This run uses the ASAP7 PDK with modified .lib files. The gates' delay, capacitance and power values were changed, so the results differ from those of the original ASAP7. The other PDK files (.lef, .gds, wire RC) are unchanged.

`config.mk`:
```
export PLATFORM = asap7
export DESIGN_NAME = hdlc_rx_deframer
export DESIGN_NICKNAME = d
export VERILOG_FILES = /design/src/rtl/hdlc_rx_deframer.sv
export SDC_FILE = /design/constraint.sdc
export NUM_CORES = 1
export LEC_CHECK = 0
export BUFFER_PORTS_ARGS = -buffer_cell BUFx2_ASAP7_75t_R
export CAP_MARGIN = 15
export CORE_ASPECT_RATIO = 1.1
export CORE_UTILIZATION = 60
export CORNER = WC
export DETAILED_ROUTE_END_ITERATION = 7
export PLACE_DENSITY = 0.81
export SETUP_SLACK_MARGIN = 5.0
export SLEW_MARGIN = 20
export SYNTH_ARGS = -nofsm -noshare
export SYNTH_HDL_FRONTEND = slang
export SYNTH_SLANG_ARGS = --single-unit
export WC_NLDM_LIB_FILES = /design/modified/asap7sc7p5t_AO_RVT_SS_nldm_211120.lib /design/modified/asap7sc7p5t_INVBUF_RVT_SS_nldm_220122.lib /design/modified/asap7sc7p5t_OA_RVT_SS_nldm_211120.lib /design/modified/asap7sc7p5t_SIMPLE_RVT_SS_nldm_211120.lib /design/modified/asap7sc7p5t_SEQ_RVT_SS_nldm_220123.lib
```
`constraint.sdc`:
```
# times in ps, capacitances in fF
create_clock -name clk_i -period 330 [get_ports clk_i]
set_clock_uncertainty 5 [all_clocks]
set_input_delay 33 -clock clk_i [delete_from_list [all_inputs] [get_ports clk_i]]
set_output_delay 33 -clock clk_i [all_outputs]
set_load 0.5 [all_outputs]
```
`src/rtl/hdlc_rx_deframer.sv`:
```
// HDLC receive deframer: flag/abort detection, zero-deletion and LSB-first octet
// assembly, with a 7-bit delay line hiding flag/abort leading bits from the assembler.
module hdlc_rx_deframer #(
   parameter int MAXLEN = 126
) (
   input  logic       clk_i,
   input  logic       rst_n_i,
   input  logic       rxen,
   input  logic       rx,
   output logic [7:0] rxd_o,
   output logic       rxd_valid_o,
   output logic       frame_start_o,
   output logic       frame_end_o,
   output logic       frame_err_o,
   output logic       abort_o,
   output logic       flagdetect_o,
   output logic       frame_active_o
);

   typedef enum logic [1:0] {HUNT, FLAG, DATA} state_t;

   localparam logic [8:0] MAX_BYTES = 9'(MAXLEN);

   state_t     state;
   logic [2:0] ones;
   logic [6:0] dly;
   logic [2:0] dly_cnt;
   logic [7:0] asm_byte;
   logic [2:0] bit_cnt;
   logic [8:0] byte_cnt;

   logic push, flag_ev, abort_ev, exit_vld;

   // Classification uses the run length of ones seen before this bit.
   always_comb begin
      push     = 1'b0;
      flag_ev  = 1'b0;
      abort_ev = 1'b0;
      if (rxen) begin
         case (ones)
            3'd5:    push = rx;
            3'd6:    begin flag_ev = ~rx; abort_ev = rx; end
            3'd7:    ;
            default: push = 1'b1;
         endcase
      end
   end

   assign exit_vld = push && (state != HUNT) && (dly_cnt == 3'd7);

   always_ff @(posedge clk_i or negedge rst_n_i) begin
      if (!rst_n_i) begin
         state          <= HUNT;
         ones           <= 3'd0;
         dly            <= 7'd0;
         dly_cnt        <= 3'd0;
         asm_byte       <= 8'h00;
         bit_cnt        <= 3'd0;
         byte_cnt       <= 9'd0;
         rxd_o          <= 8'h00;
         rxd_valid_o    <= 1'b0;
         frame_start_o  <= 1'b0;
         frame_end_o    <= 1'b0;
         frame_err_o    <= 1'b0;
         abort_o        <= 1'b0;
         flagdetect_o   <= 1'b0;
         frame_active_o <= 1'b0;
      end else begin
         rxd_valid_o   <= 1'b0;
         frame_start_o <= 1'b0;
         frame_end_o   <= 1'b0;
         frame_err_o   <= 1'b0;
         abort_o       <= 1'b0;
         flagdetect_o  <= 1'b0;
         if (rxen) begin
            ones <= rx ? ((ones == 3'd7) ? 3'd7 : ones + 3'd1) : 3'd0;
            if (flag_ev) begin
               flagdetect_o <= 1'b1;
               if (state == DATA) begin
                  frame_end_o <= 1'b1;
                  frame_err_o <= (bit_cnt != 3'd0);
               end
               state          <= FLAG;
               frame_active_o <= 1'b0;
               dly_cnt        <= 3'd0;
               bit_cnt        <= 3'd0;
               byte_cnt       <= 9'd0;
            end else if (abort_ev) begin
               if (state == DATA) abort_o <= 1'b1;
               state          <= HUNT;
               frame_active_o <= 1'b0;
               dly_cnt        <= 3'd0;
               bit_cnt        <= 3'd0;
               byte_cnt       <= 9'd0;
            end else if (push && state != HUNT) begin
               dly <= {rx, dly[6:1]};
               if (dly_cnt != 3'd7) dly_cnt <= dly_cnt + 3'd1;
               if (exit_vld) begin
                  if (state == FLAG) begin
                     state          <= DATA;
                     frame_active_o <= 1'b1;
                     frame_start_o  <= 1'b1;
                  end
                  asm_byte[bit_cnt] <= dly[0];
                  bit_cnt           <= bit_cnt + 3'd1;
                  if (bit_cnt == 3'd7) begin
                     if (byte_cnt + 9'd1 <= MAX_BYTES) begin
                        byte_cnt    <= byte_cnt + 9'd1;
                        rxd_o       <= {dly[0], asm_byte[6:0]};
                        rxd_valid_o <= 1'b1;
                     end else begin
                        // Overlong: close with error and drop everything up to the next flag.
                        frame_end_o    <= 1'b1;
                        frame_err_o    <= 1'b1;
                        state          <= HUNT;
                        frame_active_o <= 1'b0;
                        dly_cnt        <= 3'd0;
                        byte_cnt       <= 9'd0;
                     end
                  end
               end
            end
         end
      end
   end

endmodule

```
`asap7_excerpts/config.mk`:
```
# Excerpt of asap7/config.mk
# A value set with ?= is a default, which the design's own settings replace.
export DONT_USE_CELLS          = *x1p*_ASAP7* *xp*_ASAP7*
export DONT_USE_CELLS          += SDF* ICG*
export IO_PLACER_H             ?= M4
export IO_PLACER_V             ?= M5
export MIN_ROUTING_LAYER       ?= M2
export MIN_CLK_ROUTING_LAYER   ?= M4
export MAX_ROUTING_LAYER       ?= M7
```
`asap7_excerpts/tech.lef`:
```
# Excerpt of asap7/lef/asap7_tech_1x_201209.lef
LAYER M2
  TYPE ROUTING ;
  DIRECTION HORIZONTAL ;
  WIDTH 0.018 ;
  PITCH 0.045 0.036 ;
END M2
LAYER M3
  TYPE ROUTING ;
  DIRECTION VERTICAL ;
  PITCH 0.036 ;
  WIDTH 0.018 ;
END M3
LAYER M4
  TYPE ROUTING ;
  DIRECTION HORIZONTAL ;
  PITCH 0.048 ;
  WIDTH 0.024 ;
END M4
LAYER M5
  TYPE ROUTING ;
  DIRECTION VERTICAL ;
  PITCH 0.048 ;
  WIDTH 0.024 ;
END M5
LAYER M6
  TYPE ROUTING ;
  DIRECTION HORIZONTAL ;
  PITCH 0.064 ;
  WIDTH 0.032 ;
END M6
LAYER M7
  TYPE ROUTING ;
  DIRECTION VERTICAL ;
  PITCH 0.064 ;
  WIDTH 0.032 ;
  TYPE ROUTING ;
  DIRECTION VERTICAL ;
END M7
# Excerpt of asap7/lef/asap7sc7p5t_28_R_1x_220121a.lef
SITE asap7sc7p5t
  CLASS CORE ;
  SIZE 0.054 BY 0.270 ;
END asap7sc7p5t
```
`asap7_excerpts/setRC.tcl`:
```
# Excerpt of asap7/setRC.tcl
# kohm/um and fF/um, for estimates until the routed wires are extracted.
set_layer_rc -layer M2 -resistance 4.62311E-02 -capacitance 1.84542E-01
set_layer_rc -layer M3 -resistance 3.63251E-02 -capacitance 1.53955E-01
set_layer_rc -layer M4 -resistance 2.03083E-02 -capacitance 1.89434E-01
set_layer_rc -layer M5 -resistance 1.93005E-02 -capacitance 1.71593E-01
set_layer_rc -layer M6 -resistance 1.18619E-02 -capacitance 1.76146E-01
set_layer_rc -layer M7 -resistance 1.25311E-02 -capacitance 1.47030E-01
set_wire_rc -signal -resistance 3.23151E-02 -capacitance 1.73323E-01
set_wire_rc -clock -resistance 5.13971E-02 -capacitance 1.44549E-01
```
`asap7_excerpts/modified/cells.lib`:
```
/* modified .lib: these are not the original PDK's values */
/* Excerpt of the modified library that the flow read. Cells: for some kinds of gate, the type with
   the most instances after synthesis of run 1. Some cells of the worst setup path after synthesis
   of run 1 are included. Delay tables are given for some arcs of that path, cut to the rows and
   columns near its slews and loads. The other tables are samples, cut to their first index points.
   Units and nominal conditions, the same in each file, are given once. Everything else is left out.
   */
/* /design/modified/asap7sc7p5t_AO_RVT_SS_nldm_211120.lib (modified) */
library (asap7sc7p5t_AO_RVT_SS_nldm_211120) {
  delay_model : table_lookup;
  capacitive_load_unit (1,ff);
  leakage_power_unit : "1pW";
  time_unit : "1ps";
  voltage_unit : "1V";
  nom_voltage : 0.63;
  lu_table_template (delay_template_7x7_x1) {
    variable_1 : input_net_transition;
    variable_2 : total_output_net_capacitance;
  }
  power_lut_template (power_template_7x7_x1) {
    variable_1 : input_transition_time;
    variable_2 : total_output_net_capacitance;
  }
  cell (AOI21x1_ASAP7_75t_R) {
    area : 0.11664;
    leakage_power () {
      value : 3454.75;
    }
    pin (Y) {
      direction : output;
      function : "(!A1 * !B) + (!A2 * !B)";
      timing () {
        related_pin : "A2";
        timing_sense : negative_unate;
        timing_type : combinational;
        cell_rise (delay_template_7x7_x1) {
          index_1 ("10, 20, 40");
          index_2 ("0.36, 0.72, 1.44");
          values ( \
            "10.4306, 12.1907, 15.658", \
            "12.318, 14.1166, 17.5829", \
            "14.971, 17.1316, 21.1479" \
          );
        }
      }
      internal_power () {
        related_pin : "B";
        when : "(!A1 * !A2)";
        rise_power (power_template_7x7_x1) {
          index_1 ("5, 10, 20");
          index_2 ("0.36, 0.72");
          values ( \
            "0.23075, 0.233575", \
            "0.226773, 0.228272", \
            "0.222183, 0.223659" \
          );
        }
      }
    }
    pin (A1) {
      direction : input;
      capacitance : 1.1324;
    }
    pin (A2) {
      direction : input;
      capacitance : 0.973887;
    }
    pin (B) {
      direction : input;
      capacitance : 1.17298;
    }
  }
}
/* /design/modified/asap7sc7p5t_INVBUF_RVT_SS_nldm_220122.lib (modified) */
library (asap7sc7p5t_INVBUF_RVT_SS_nldm_211120) {
  lu_table_template (delay_template_7x7_x1) {
    variable_1 : input_net_transition;
    variable_2 : total_output_net_capacitance;
  }
  power_lut_template (power_template_7x7_x1) {
    variable_1 : input_transition_time;
    variable_2 : total_output_net_capacitance;
  }
  cell (BUFx2_ASAP7_75t_R) {
    area : 0.0729;
    leakage_power () {
      value : 3224.89;
    }
    pin (Y) {
      direction : output;
      function : "A";
    }
    pin (A) {
      direction : input;
      capacitance : 0.42546;
    }
  }
  cell (BUFx6f_ASAP7_75t_R) {
    area : 0.1458;
    pin (Y) {
      direction : output;
      function : "A";
      timing () {
        related_pin : "A";
        timing_sense : positive_unate;
        timing_type : combinational;
        cell_fall (delay_template_7x7_x1) {
          index_1 ("10, 20, 40");
          index_2 ("2.88, 5.76");
          values ( \
            "20.7666, 23.4873", \
            "23.6227, 26.3979", \
            "29.2648, 32.0589" \
          );
        }
      }
    }
    pin (A) {
      direction : input;
      capacitance : 0.940162;
    }
  }
  cell (INVx1_ASAP7_75t_R) {
    area : 0.04374;
    leakage_power () {
      value : 1619.39;
    }
    pin (Y) {
      direction : output;
      function : "!A";
      timing () {
        related_pin : "A";
        timing_sense : negative_unate;
        timing_type : combinational;
        cell_rise (delay_template_7x7_x1) {
          index_1 ("5, 10, 20");
          index_2 ("0.72, 1.44, 2.88");
          values ( \
            "9.14115, 13.4534, 21.9684", \
            "10.7691, 15.1111, 23.6358", \
            "13.9932, 18.4265, 26.9704" \
          );
        }
      }
      internal_power () {
        related_pin : "A";
        rise_power (power_template_7x7_x1) {
          index_1 ("5, 10, 20");
          index_2 ("0.72, 1.44, 2.88");
          values ( \
            "0.0795791, 0.0808076, 0.0816809", \
            "0.0773042, 0.0790553, 0.0800847", \
            "0.0746976, 0.0759082, 0.0771983" \
          );
        }
      }
    }
    pin (A) {
      direction : input;
      capacitance : 0.463013;
    }
  }
}
/* /design/modified/asap7sc7p5t_OA_RVT_SS_nldm_211120.lib (modified) */
library (asap7sc7p5t_OA_RVT_SS_nldm_211120) {
  lu_table_template (delay_template_7x7_x1) {
    variable_1 : input_net_transition;
    variable_2 : total_output_net_capacitance;
  }
  cell (OA21x2_ASAP7_75t_R) {
    area : 0.10206;
    leakage_power () {
      value : 3269.34;
    }
    pin (Y) {
      direction : output;
      function : "(A1 * B) + (A2 * B)";
      timing () {
        related_pin : "A1";
        timing_sense : positive_unate;
        timing_type : combinational;
        cell_rise (delay_template_7x7_x1) {
          index_1 ("5, 10");
          index_2 ("1.44, 2.88");
          values ( \
            "17.5144, 20.8797", \
            "18.4025, 21.7724" \
          );
        }
      }
    }
    pin (A1) {
      direction : input;
      capacitance : 0.379624;
    }
    pin (A2) {
      direction : input;
      capacitance : 0.401764;
    }
    pin (B) {
      direction : input;
      capacitance : 0.39339;
    }
  }
}
/* /design/modified/asap7sc7p5t_SIMPLE_RVT_SS_nldm_211120.lib (modified) */
library (asap7sc7p5t_SIMPLE_RVT_SS_nldm_211120) {
  lu_table_template (delay_template_7x7_x1) {
    variable_1 : input_net_transition;
    variable_2 : total_output_net_capacitance;
  }
  cell (AND3x1_ASAP7_75t_R) {
    area : 0.08748;
    leakage_power () {
      value : 2442.64;
    }
    pin (Y) {
      direction : output;
      function : "(A * B * C)";
      timing () {
        related_pin : "A";
        timing_sense : positive_unate;
        timing_type : combinational;
        cell_rise (delay_template_7x7_x1) {
          index_1 ("5, 10, 20");
          index_2 ("0.72, 1.44");
          values ( \
            "25.8904, 30.6002", \
            "26.8677, 31.5498", \
            "29.1078, 33.8037" \
          );
        }
      }
    }
    pin (A) {
      direction : input;
      capacitance : 0.477341;
    }
    pin (B) {
      direction : input;
      capacitance : 0.444686;
    }
    pin (C) {
      direction : input;
      capacitance : 0.443998;
    }
  }
  cell (NAND2x1_ASAP7_75t_R) {
    area : 0.08748;
    leakage_power () {
      value : 1468.66;
    }
    pin (Y) {
      direction : output;
      function : "(!A) + (!B)";
      timing () {
        related_pin : "A";
        timing_sense : negative_unate;
        timing_type : combinational;
        cell_rise (delay_template_7x7_x1) {
          index_1 ("5, 10, 20");
          index_2 ("0.72, 1.44");
          values ( \
            "8.30291, 10.9357", \
            "9.21492, 11.8703", \
            "11.1772, 13.8164" \
          );
        }
      }
    }
    pin (A) {
      direction : input;
      capacitance : 0.971144;
    }
    pin (B) {
      direction : input;
      capacitance : 0.970666;
    }
  }
  cell (NOR2x1_ASAP7_75t_R) {
    area : 0.08748;
    leakage_power () {
      value : 2231.67;
    }
    pin (Y) {
      direction : output;
      function : "(!A * !B)";
      timing () {
        related_pin : "A";
        timing_sense : negative_unate;
        timing_type : combinational;
        cell_rise (delay_template_7x7_x1) {
          index_1 ("5, 10");
          index_2 ("0.72, 1.44");
          values ( \
            "8.36682, 11.1569", \
            "9.34608, 12.1568" \
          );
        }
      }
    }
    pin (A) {
      direction : input;
      capacitance : 0.770968;
    }
    pin (B) {
      direction : input;
      capacitance : 0.783636;
    }
  }
  cell (OR3x1_ASAP7_75t_R) {
    area : 0.08748;
    leakage_power () {
      value : 2259.27;
    }
    pin (Y) {
      direction : output;
      function : "(A) + (B) + (C)";
      timing () {
        related_pin : "A";
        timing_sense : positive_unate;
        timing_type : combinational;
        cell_fall (delay_template_7x7_x1) {
          index_1 ("10, 20, 40, 80");
          index_2 ("0.72, 1.44");
          values ( \
            "34.0406, 38.6275", \
            "35.8782, 40.4639", \
            "40.4794, 45.0367", \
            "48.2955, 53.2369" \
          );
        }
      }
    }
    pin (A) {
      direction : input;
      capacitance : 0.576638;
    }
    pin (B) {
      direction : input;
      capacitance : 0.536448;
    }
    pin (C) {
      direction : input;
      capacitance : 0.536995;
    }
  }
  cell (OR4x1_ASAP7_75t_R) {
    area : 0.10206;
    pin (Y) {
      direction : output;
      function : "(A) + (B) + (C) + (D)";
      timing () {
        related_pin : "D";
        timing_sense : positive_unate;
        timing_type : combinational;
        cell_fall (delay_template_7x7_x1) {
          index_1 ("5, 10, 20, 40");
          index_2 ("0.72, 1.44");
          values ( \
            "47.2121, 52.438", \
            "48.0654, 53.3024", \
            "49.5551, 54.799", \
            "52.2002, 57.4502" \
          );
        }
      }
    }
    pin (A) {
      direction : input;
      capacitance : 0.581687;
    }
    pin (B) {
      direction : input;
      capacitance : 0.535374;
    }
    pin (C) {
      direction : input;
      capacitance : 0.531146;
    }
    pin (D) {
      direction : input;
      capacitance : 0.551193;
    }
  }
  cell (OR4x2_ASAP7_75t_R) {
    area : 0.11664;
    pin (Y) {
      direction : output;
      function : "(A) + (B) + (C) + (D)";
      timing () {
        related_pin : "C";
        timing_sense : positive_unate;
        timing_type : combinational;
        cell_fall (delay_template_7x7_x1) {
          index_1 ("10, 20");
          index_2 ("2.88, 5.76");
          values ( \
            "64.6497, 74.1505", \
            "66.2283, 75.7265" \
          );
        }
      }
    }
    pin (A) {
      direction : input;
      capacitance : 0.580025;
    }
    pin (B) {
      direction : input;
      capacitance : 0.533156;
    }
    pin (C) {
      direction : input;
      capacitance : 0.530666;
    }
    pin (D) {
      direction : input;
      capacitance : 0.549449;
    }
  }
  cell (TIEHIx1_ASAP7_75t_R) {
    area : 0.04374;
    leakage_power () {
      value : 2.65202;
    }
    pin (H) {
      direction : output;
      function : "1";
    }
  }
  cell (XNOR2x2_ASAP7_75t_R) {
    area : 0.16038;
    leakage_power () {
      value : 4690.34;
    }
    pin (Y) {
      direction : output;
      function : "(A * B) + (!A * !B)";
      timing () {
        related_pin : "A";
        timing_sense : positive_unate;
        timing_type : combinational;
        when : "B";
        cell_rise (delay_template_7x7_x1) {
          index_1 ("5, 10");
          index_2 ("1.44, 2.88");
          values ( \
            "28.6811, 33.9741", \
            "29.8713, 35.1663" \
          );
        }
      }
    }
    pin (A) {
      direction : input;
      capacitance : 0.911213;
    }
    pin (B) {
      direction : input;
      capacitance : 0.867379;
    }
  }
}
/* /design/modified/asap7sc7p5t_SEQ_RVT_SS_nldm_220123.lib (modified) */
library (asap7sc7p5t_SEQ_RVT_SS_nldm_220123) {
  lu_table_template (delay_template_7x7) {
    variable_1 : input_net_transition;
    variable_2 : total_output_net_capacitance;
  }
  power_lut_template (passive_power_template_7x1) {
    variable_1 : input_transition_time;
  }
  cell (DFFASRHQNx1_ASAP7_75t_R) {
    area : 0.37908;
    leakage_power () {
      value : 5085.58;
    }
    pin (QN) {
      direction : output;
      function : "IQN";
      timing () {
        related_pin : "CLK";
        timing_sense : non_unate;
        timing_type : rising_edge;
        cell_fall (delay_template_7x7) {
          index_1 ("5, 10, 20");
          index_2 ("2.88, 5.76");
          values ( \
            "59.2196, 70.9331", \
            "60.2775, 71.983", \
            "62.3768, 74.0875" \
          );
        }
      }
    }
    pin (CLK) {
      direction : input;
      capacitance : 0.368885;
      internal_power () {
        when : "(!D * !RESETN * !SETN * !QN)";
        rise_power (passive_power_template_7x1) {
          index_1 ("5, 10, 20");
          values ( \
            "0.218636, 0.217017, 0.214452" \
          );
        }
      }
    }
    pin (D) {
      direction : input;
      capacitance : 0.448639;
    }
    pin (RESETN) {
      direction : input;
      capacitance : 0.598421;
    }
    pin (SETN) {
      direction : input;
      capacitance : 0.872448;
    }
    ff (IQN,IQNN) {
      clear : "!SETN";
      clocked_on : "CLK";
      next_state : "!D";
      preset : "!RESETN";
    }
  }
}
```
(results with the modified .lib)
# Cells and area after synthesis of run 1, for the excerpt's cell types
# cell_type n area_um2
set synth_cells_by_type {}
lappend synth_cells_by_type {DFFASRHQNx1 47 17.817}
lappend synth_cells_by_type {INVx1 36 1.575}
lappend synth_cells_by_type {AOI21x1 22 2.566}
lappend synth_cells_by_type {BUFx2 17 1.239}
lappend synth_cells_by_type {OA21x2 14 1.429}
lappend synth_cells_by_type {AND3x1 14 1.225}
lappend synth_cells_by_type {OR3x1 11 0.962}
lappend synth_cells_by_type {NOR2x1 8 0.700}
lappend synth_cells_by_type {OR4x1 5 0.510}
lappend synth_cells_by_type {BUFx6f 3 0.437}
lappend synth_cells_by_type {OR4x2 3 0.350}
lappend synth_cells_by_type {NAND2x1 3 0.262}
lappend synth_cells_by_type {XNOR2x2 1 0.160}
lappend synth_cells_by_type {TIEHIx1 1 0.044}
lappend synth_cells_by_type {{other types (16)} 65 7.203}
lappend synth_cells_by_type {total 250 36.479}

# Slew, load and delay along the worst setup path after synthesis of run 1
# No wires, ideal clock.
dict set report synth_launch {
  path_kind {register -> register}
  launch_clock_arrival_ps 0.0
}
# cell_type pins edge_in_out input_slew_ps fanout load_cap_fF cell_delay_ps
set synth_arcs {}
lappend synth_arcs {DFFASRHQNx1 CLK->QN rise->fall 0.0 5 3.00 58.7}
lappend synth_arcs {OR3x1 A->Y fall->fall 34.9 1 0.53 38.1}
lappend synth_arcs {OR4x2 C->Y fall->fall 14.2 7 3.97 68.9}
lappend synth_arcs {BUFx6f A->Y fall->fall 34.6 10 5.17 30.0}
lappend synth_arcs {OR4x1 D->Y fall->fall 13.5 1 0.97 50.4}
lappend synth_arcs {AOI21x1 A2->Y fall->rise 20.8 1 0.45 12.9}
dict set report synth_path_end {
  t_arrival_ps 258.9
  t_required_ps 305.4
  slack_ps 46.4
}

(results with the modified .lib)
==> out/metrics.yaml, run 1 <==
outcome: "finished clean"
worst_slack_ps: 27.83
total_track_usage_pct: 7.959
hold_viol_final: 0
placed_cells_incl_taps: 352
core.rowCount: 29
remaining_drc_errors: 0
io_buffers: 18
cell_chain_of_the_critical_path: "OR3x1 -> OR4x2 -> OR4x2 -> AOI21x1"
async_reset_ff_share_pct: 100.0
hpwlAfterDp_um: 403.3
route.vias.total: 2355
antenna_cells_inserted: 0
first_global_vias: 2236
synth.lib_cells_used.distinct: 30
worst_setup_hold_path_clk_slew_ps: 42
synth_area_um2: 36.48
min_path_type: "input pin to flip-flop"
design_power_total_mw: 0.3152
route.antenna.remaining_nets: 0
globalRouteOverflowTotal: 0
yosysTopAreaCellShare_pct: 48.84
worstSetupStartpointType: "flip-flop"
synth_top_area_cell: "DFFASRHQNx1"
drt-initial-drc-count: 36
starting_density_of_the_core_pct: 62.98
syn_avg_cell_area_um2: 0.1459
stdcell_area_um2: 40.71
timing.final.setup_violations: 0
cts.repair.resized: 0
min_period_over_period_pct: 91.57
grt_start_max_net_pins: 48
clock_buffers_created_by_tritoncts: 5
vias_per_cell: 6.506
end_kind: "flip-flop"
cts_hold_repair.buffers: 2
cts.htree.levels: 2
boundaryPins: 19
post_layout_nonfiller_instances: 362
drive_above_1_share_pct: 25.33
ys.flop_type: "DFFASRHQNx1"
synth-seq-cells: 47
critical_path.max_fanout: 16
core_area_um2: 57.93
clock-sinks: 47
cap_violations: 0
place.gp.congestion: 0.5235
cpLargestDelayFamily: "simple AND/OR/NAND/NOR gates"
synth_common_cells: "47 x DFFASRHQNx1, 36 x INVx1, 22 x AOI21x1"
finalNetCount: 307
crit_slowest_cell: "OR4x2"
finalMaxSlewViolations: 0
worst_pin_slew_ps: 231.8
avgRoutedWirePerCell_um: 1.550
grt_setup_unrepaired: "false"
dieWidth_um: 9.434
cts-root-buf: "BUFx2"
crit_type: "flip-flop to flip-flop"
synth.most_common_cell: "DFFASRHQNx1"
dpl_cell_area_um2: 39.85
cts_setup_buffers: 0
multiInputGateArea_um2: 15.08
syn_to_final_growth_pct: 11.59
die_area_um2: 96.01
synthesis.yosys.warnings: 1
required_ps: 370
min_period_ps: 302.2
detail_route.first_pass.iterations: 4
die_height_um: 10.18
place_worst_setup_slack_ps: 33.28
regToRegSetupSlack_ps: 28
worstPathBufferInverterCount: 0
clk_latency_ps: 63
tritoncts_clock_tree: "done"
synth_sequential_area_ratio_pct: 48.84
register_area_um2: 17.82
max_freq_mhz: 3309
grt_first_pass_wirelength_um: 999
leakage_nw: 621.2
fin_setup_tns_ps: 0
arrival_time_of_the_worst_setup_path_ps: 343
power-per-cell-area_mw_per_mm2: 7744
worst_path_largest_cell_delay_ps: 86
finalHoldWorstSlack_ps: 5.062
ctsLongestPathBuffers: 2
yosys-top-cells-area: "DFFASRHQNx1 49%, AOI21x1 7.0%, INVx1 4.3%, OA21x2 3.9%, BUFx2 3.4%"
crit_top_cell: "OR4x2"
postRouteWirelength_um: 561
num-fill-cells: 307
final_core_utilization_pct: 70.27
power.ir.vdd_worst_v: 0.002136
slew-limit-headroom_pct: 27.58
cells_after_synth: 250
tightest hold or removal path: stages:
cell     delay, ps
BUFx2           15
BUFx2           27
AOI22x1         11
power by group:
| part | internal (mW) | switching [mW] |
|---|---|---|
| sequential | 0.141 | 0.0225 |
| combinational | 0.0399 | 0.0464 |
| clock | 0.0312 | 0.0340 |
flip-flops by register name, summed over array words and instances (netlist names):
| register | cells |
|---|---|
| abort_o | 1 |
| asm_byte | 7 |
| bit_cnt | 3 |
| byte_cnt | 7 |
| dly | 7 |
| dly_cnt | 3 |
| flagdetect_o | 1 |
| frame_active_o | 1 |
| frame_end_o | 1 |
| frame_err_o | 1 |
| frame_start_o | 1 |
| ones | 3 |
| rxd_o | 8 |
| rxd_valid_o | 1 |
| state | 2 |
cells in the final DEF (no fill, tap or decap), types with 3 or more instances in the layout:
| master | netlist | layout |
|---|---|---|
| AND5x1 | 6 | 6 |
| OA22x2 | 3 | 3 |
| OA21x2 | 14 | 14 |
| AOI21x1 | 22 | 22 |
| AND2x2 | 11 | 11 |
| OA211x2 | 9 | 9 |
| NOR3x1 | 3 | 3 |
| BUFx2 | 17 | 27 |
| NOR2x1 | 8 | 8 |
| INVx1 | 36 | 36 |
| OR4x1 | 5 | 5 |
| AND4x1 | 9 | 9 |
| NAND2x1 | 3 | 3 |
| TIEHIx1 | 1 | 47 |
| OR3x1 | 11 | 11 |
| AND3x1 | 14 | 14 |
| AO21x1 | 10 | 10 |
| DFFASRHQNx1 | 47 | 47 |
| OR4x2 | 3 | 3 |
worst paths after layout:
kind	from	endpoint	cells past startpoint
hold reg to reg	dly[1]	dly[1]	1
max in group asynchronous	rst_n_i	rxd_valid_o	1
setup reg to reg	dly_cnt[0]	asm_byte[3]	4
min in group asynchronous	rst_n_i	byte_cnt[5]	1
setup / recovery	dly_cnt[0]	asm_byte[3]	4
hold / removal	rxen	ones[2]	3
logic make-up (layout without fill, tap and decap cells):
family	count (synthesis)	in the layout	synth area share, %
AOI/OAI and AO/OA	64	64	19.98
xor gates and xnor gates	1	1	0.4396
DFF	47	47	48.84
and+or+nand+nor	78	78	20.90
other	1	47	0.1199
buffers and inverters	59	67	9.712
metal layers:
metal | share of wire (%) | wire, um | GRT usage [%] | up-vias
M7 | 0 | 0 | 0 | -
M6 | 0 | 0 | 0 | 0
M5 | 1.8 | 10 | 2.221 | 0
M4 | 9.8 | 55 | 2.281 | 11
M3 | 53 | 299 | 16.89 | 129
M2 | 35 | 195 | 17.33 | 1298
M1 | - | - | - | 917
area by class of cell:
| class | count | share of cell area, % |
|---|---|---|
| Clock buffer | 8 | 1.755 |
| Inverter | 36 | 3.868 |
| Multi-Input combinational cell | 143 | 37.03 |
| Sequential cell | 47 | 43.77 |
| Tap cell | 58 | 4.155 |
| Tie cell | 47 | 5.050 |
| Timing Repair Buffer | 23 | 4.370 |
(Power assumes the default switching activity.)
==> run 2: changes to the inputs <==
- BUFFER_PORTS_ARGS: -buffer_cell BUFx2_ASAP7_75t_R -> default
- DONT_BUFFER_PORTS: default -> 1
- PLACE_DENSITY: 0.81 -> 0.78
(results with the modified .lib)
==> run 2 against run 1 <==
Effect of this change:
- register-to-register slack got worse by 3 ps
- cell count fell by 3.9%
- non-clock buffer count fell by 13
- power fell by 4.5%
- combinational power fell by 0.9%
- clock power fell by 20%
- final area fell by 2.8%
==> out/metrics.yaml, run 2 (synthesis gave the netlist of run 1 again) <==
hpwlAfterDp_um: 397.3  # -1.5%
total_track_usage_pct: 7.721  # -0.24 points
ctsLongestPathBuffers: 2  # unchanged
fin_setup_tns_ps: 0  # unchanged
finalMaxSlewViolations: 0  # unchanged
hold_path_depth: 2  # -1
r2r-start: "dly_cnt[0]"
timing.hold.worst_endpoint: "bit_cnt[2]"
cap_violations: 0  # unchanged
core_area_um2: 57.93  # unchanged
die_area_um2: 96.01  # unchanged
avgRoutedWirePerCell_um: 1.635  # +5.5%
largest_reg_flops: 8  # unchanged
global_route.usage.m3_pct: 15.95  # -0.94 points
starting_density_of_the_core_pct: 62.98  # unchanged
end_kind: "flip-flop"
grt_setup_unrepaired: "false"
detail_route.first_pass.iterations: 2  # -2
min_period_over_period_pct: 92.52  # +0.95 points
power-per-cell-area_mw_per_mm2: 7607  # -1.8%
first_global_vias: 2159  # -3.4%
globalRouteOverflowTotal: 0  # unchanged
dieWidth_um: 9.434  # unchanged
die_height_um: 10.18  # unchanged
globalRoute.busiestLayer: "M2"
clockPowerShare_pct: 17.3  # -3.4 points
outcome: "finished clean"
r2r_cells: 4  # unchanged
comb_power_share_pct: 28.5  # +1.0 points
cts.htree.levels: 2  # unchanged
io_buffers: 0  # -18
drt-initial-drc-count: 63  # +75%
clk_latency_ps: 62  # about the same
regToRegSetupSlack_ps: 25  # -3 ps
crit_type: "flip-flop to flip-flop"
share_seq_of_total_power_pct: 54.2  # +2.4 points
layout_common_cells: "47 x DFFASRHQNx1, 47 x TIEHIx1, 36 x INVx1"
clock_buffers_created_by_tritoncts: 5  # unchanged
worst_slack_ps: 24.69  # -3.140 ps
cellInternalPower_mw: 0.1977  # -6.7%
worst_setup_hold_path_clk_slew_ps: 45  # +2 ps
cts_setup_buffers: 0  # unchanged
min_period_ps: 305.3  # +3.140 ps
grt_first_pass_wirelength_um: 963  # -3.6%
drive_above_1_share_pct: 21.72  # -3.6 points
vias_per_cell: 6.787  # +4.3%
finalNetCount: 294  # -4.2%
max_freq_mhz: 3275  # -1.0%
core.rowCount: 29  # unchanged
required_ps: 368  # -2 ps
power.ir.vdd_worst_v: 0.002834  # +33%
final_core_utilization_pct: 68.29  # -2.0 points
tritoncts_clock_tree: "done"
hold_viol_final: 0  # unchanged
cts-root-buf: "BUFx2"
route.antenna.remaining_nets: 0  # unchanged
min_path_type: "input pin to flip-flop"
boundaryPins: 19  # unchanged
clock-sinks: 47  # unchanged
grt_util_m2_pct: 17.35  # +0.026 points
timing.final.setup_violations: 0  # unchanged
switching_share_pct: 34.12  # +1.5 points
groute.layer.m4.usage_pct: 2.539  # +0.26 points
regToRegEndpoint: "asm_byte[3]"
power.net_switching_mw: 0.1027  # -0.18%
worst_pin_slew_ps: 223.8  # -7.937 ps
syn_to_final_growth_pct: 8.434
leakage_nw: 574.6  # -7.5%
worstSetupStartpointType: "flip-flop"
place.gp.congestion: 0.5320  # +1.6%
timing.hold.worst.start: "rxen"
slew-limit-headroom_pct: 30.06  # +2.5 points
grt_start_max_net_pins: 48  # unchanged
postRouteWirelength_um: 569  # +1.4%
remaining_drc_errors: 0  # unchanged
antenna_cells_inserted: 0  # unchanged
route.vias.total: 2362  # +0.30%
cts.repair.resized: 0  # unchanged
critical_path.max_fanout: 16  # unchanged
arrival_time_of_the_worst_setup_path_ps: 344  # about the same
largest_register: "rxd_o"
place_worst_setup_slack_ps: 31.89  # -1.392 ps
run 2: cell type report:
class | instances | area, um^2
fill | 316 | 18.37
multi-input combinational | 143 | 15.08
tie | 47 | 2.056
inverter | 36 | 1.575
clock inverter | 1 | 0.07290
sequential | 47 | 17.82
tap | 58 | 1.691
timing repair buffer | 10 | 0.8311
clock buffer | 6 | 0.4374
run 2: power by group through the flow:
stage	clock network [mW]	logic (mW)	registers, mW
2_1_floorplan	0	0.0873	0.160
3_5_place_dp	0	0.0812	0.166
3_3_place_gp	0	0.0809	0.166
6_report	0.0519	0.0859	0.163
4_1_cts	0.0529	0.0853	0.163
5_1_grt	0.0565	0.0907	0.165
run 2: worst max-delay path by stage:
| stage | start | endpoint | cells past startpoint |
|---|---|---|---|
| 6_report | dly_cnt[0] | asm_byte[3] | 4 |
| 5_1_grt | dly_cnt[0] | asm_byte[3] | 4 |
| 4_1_cts | dly_cnt[0] | asm_byte[3] | 4 |
| 3_5_place_dp | dly_cnt[0] | bit_cnt[2] | 4 |
| 3_3_place_gp | dly_cnt[0] | asm_byte[3] | 4 |
| 2_1_floorplan | dly_cnt[0] | asm_byte[6] | 5 |
run 2: repair_timing:
action                                  4_1_cts  5_1_grt
endpoints found under the setup margin        0        0
hold buffers                                  7        0
endpoints found under the hold margin        53        0
run 2: critical path: stages (launching register included):
cell,delay (ps)
DFFASRHQNx1,69
OR3x1,40
OR4x2,88
OR4x2,70
AOI21x1,14
run 2: metrics by stage:
stage / cell area (um^2) / total power, mW / std cells / hold slack [ps]
floorplan: 38.49 / 0.2468 / 296 / 11.90
finish: 39.56 / 0.3009 / 348 / 8.213
global placement: 38.53 / 0.2465 / 334 / 13.35
detailed placement: 38.53 / 0.2476 / 334 / 13.22
global route: 39.56 / 0.3120 / 348 / 4.412
CTS: 39.56 / 0.3011 / 348 / 6.377
run 2: per-layer routing:
metal | vias up | routed length (um)
M1 | 890 | -
M2 | 1338 | 212
M3 | 124 | 291
M4 | 10 | 53
M5 | 0 | 12
M6 | 0 | 0
M7 | - | 0
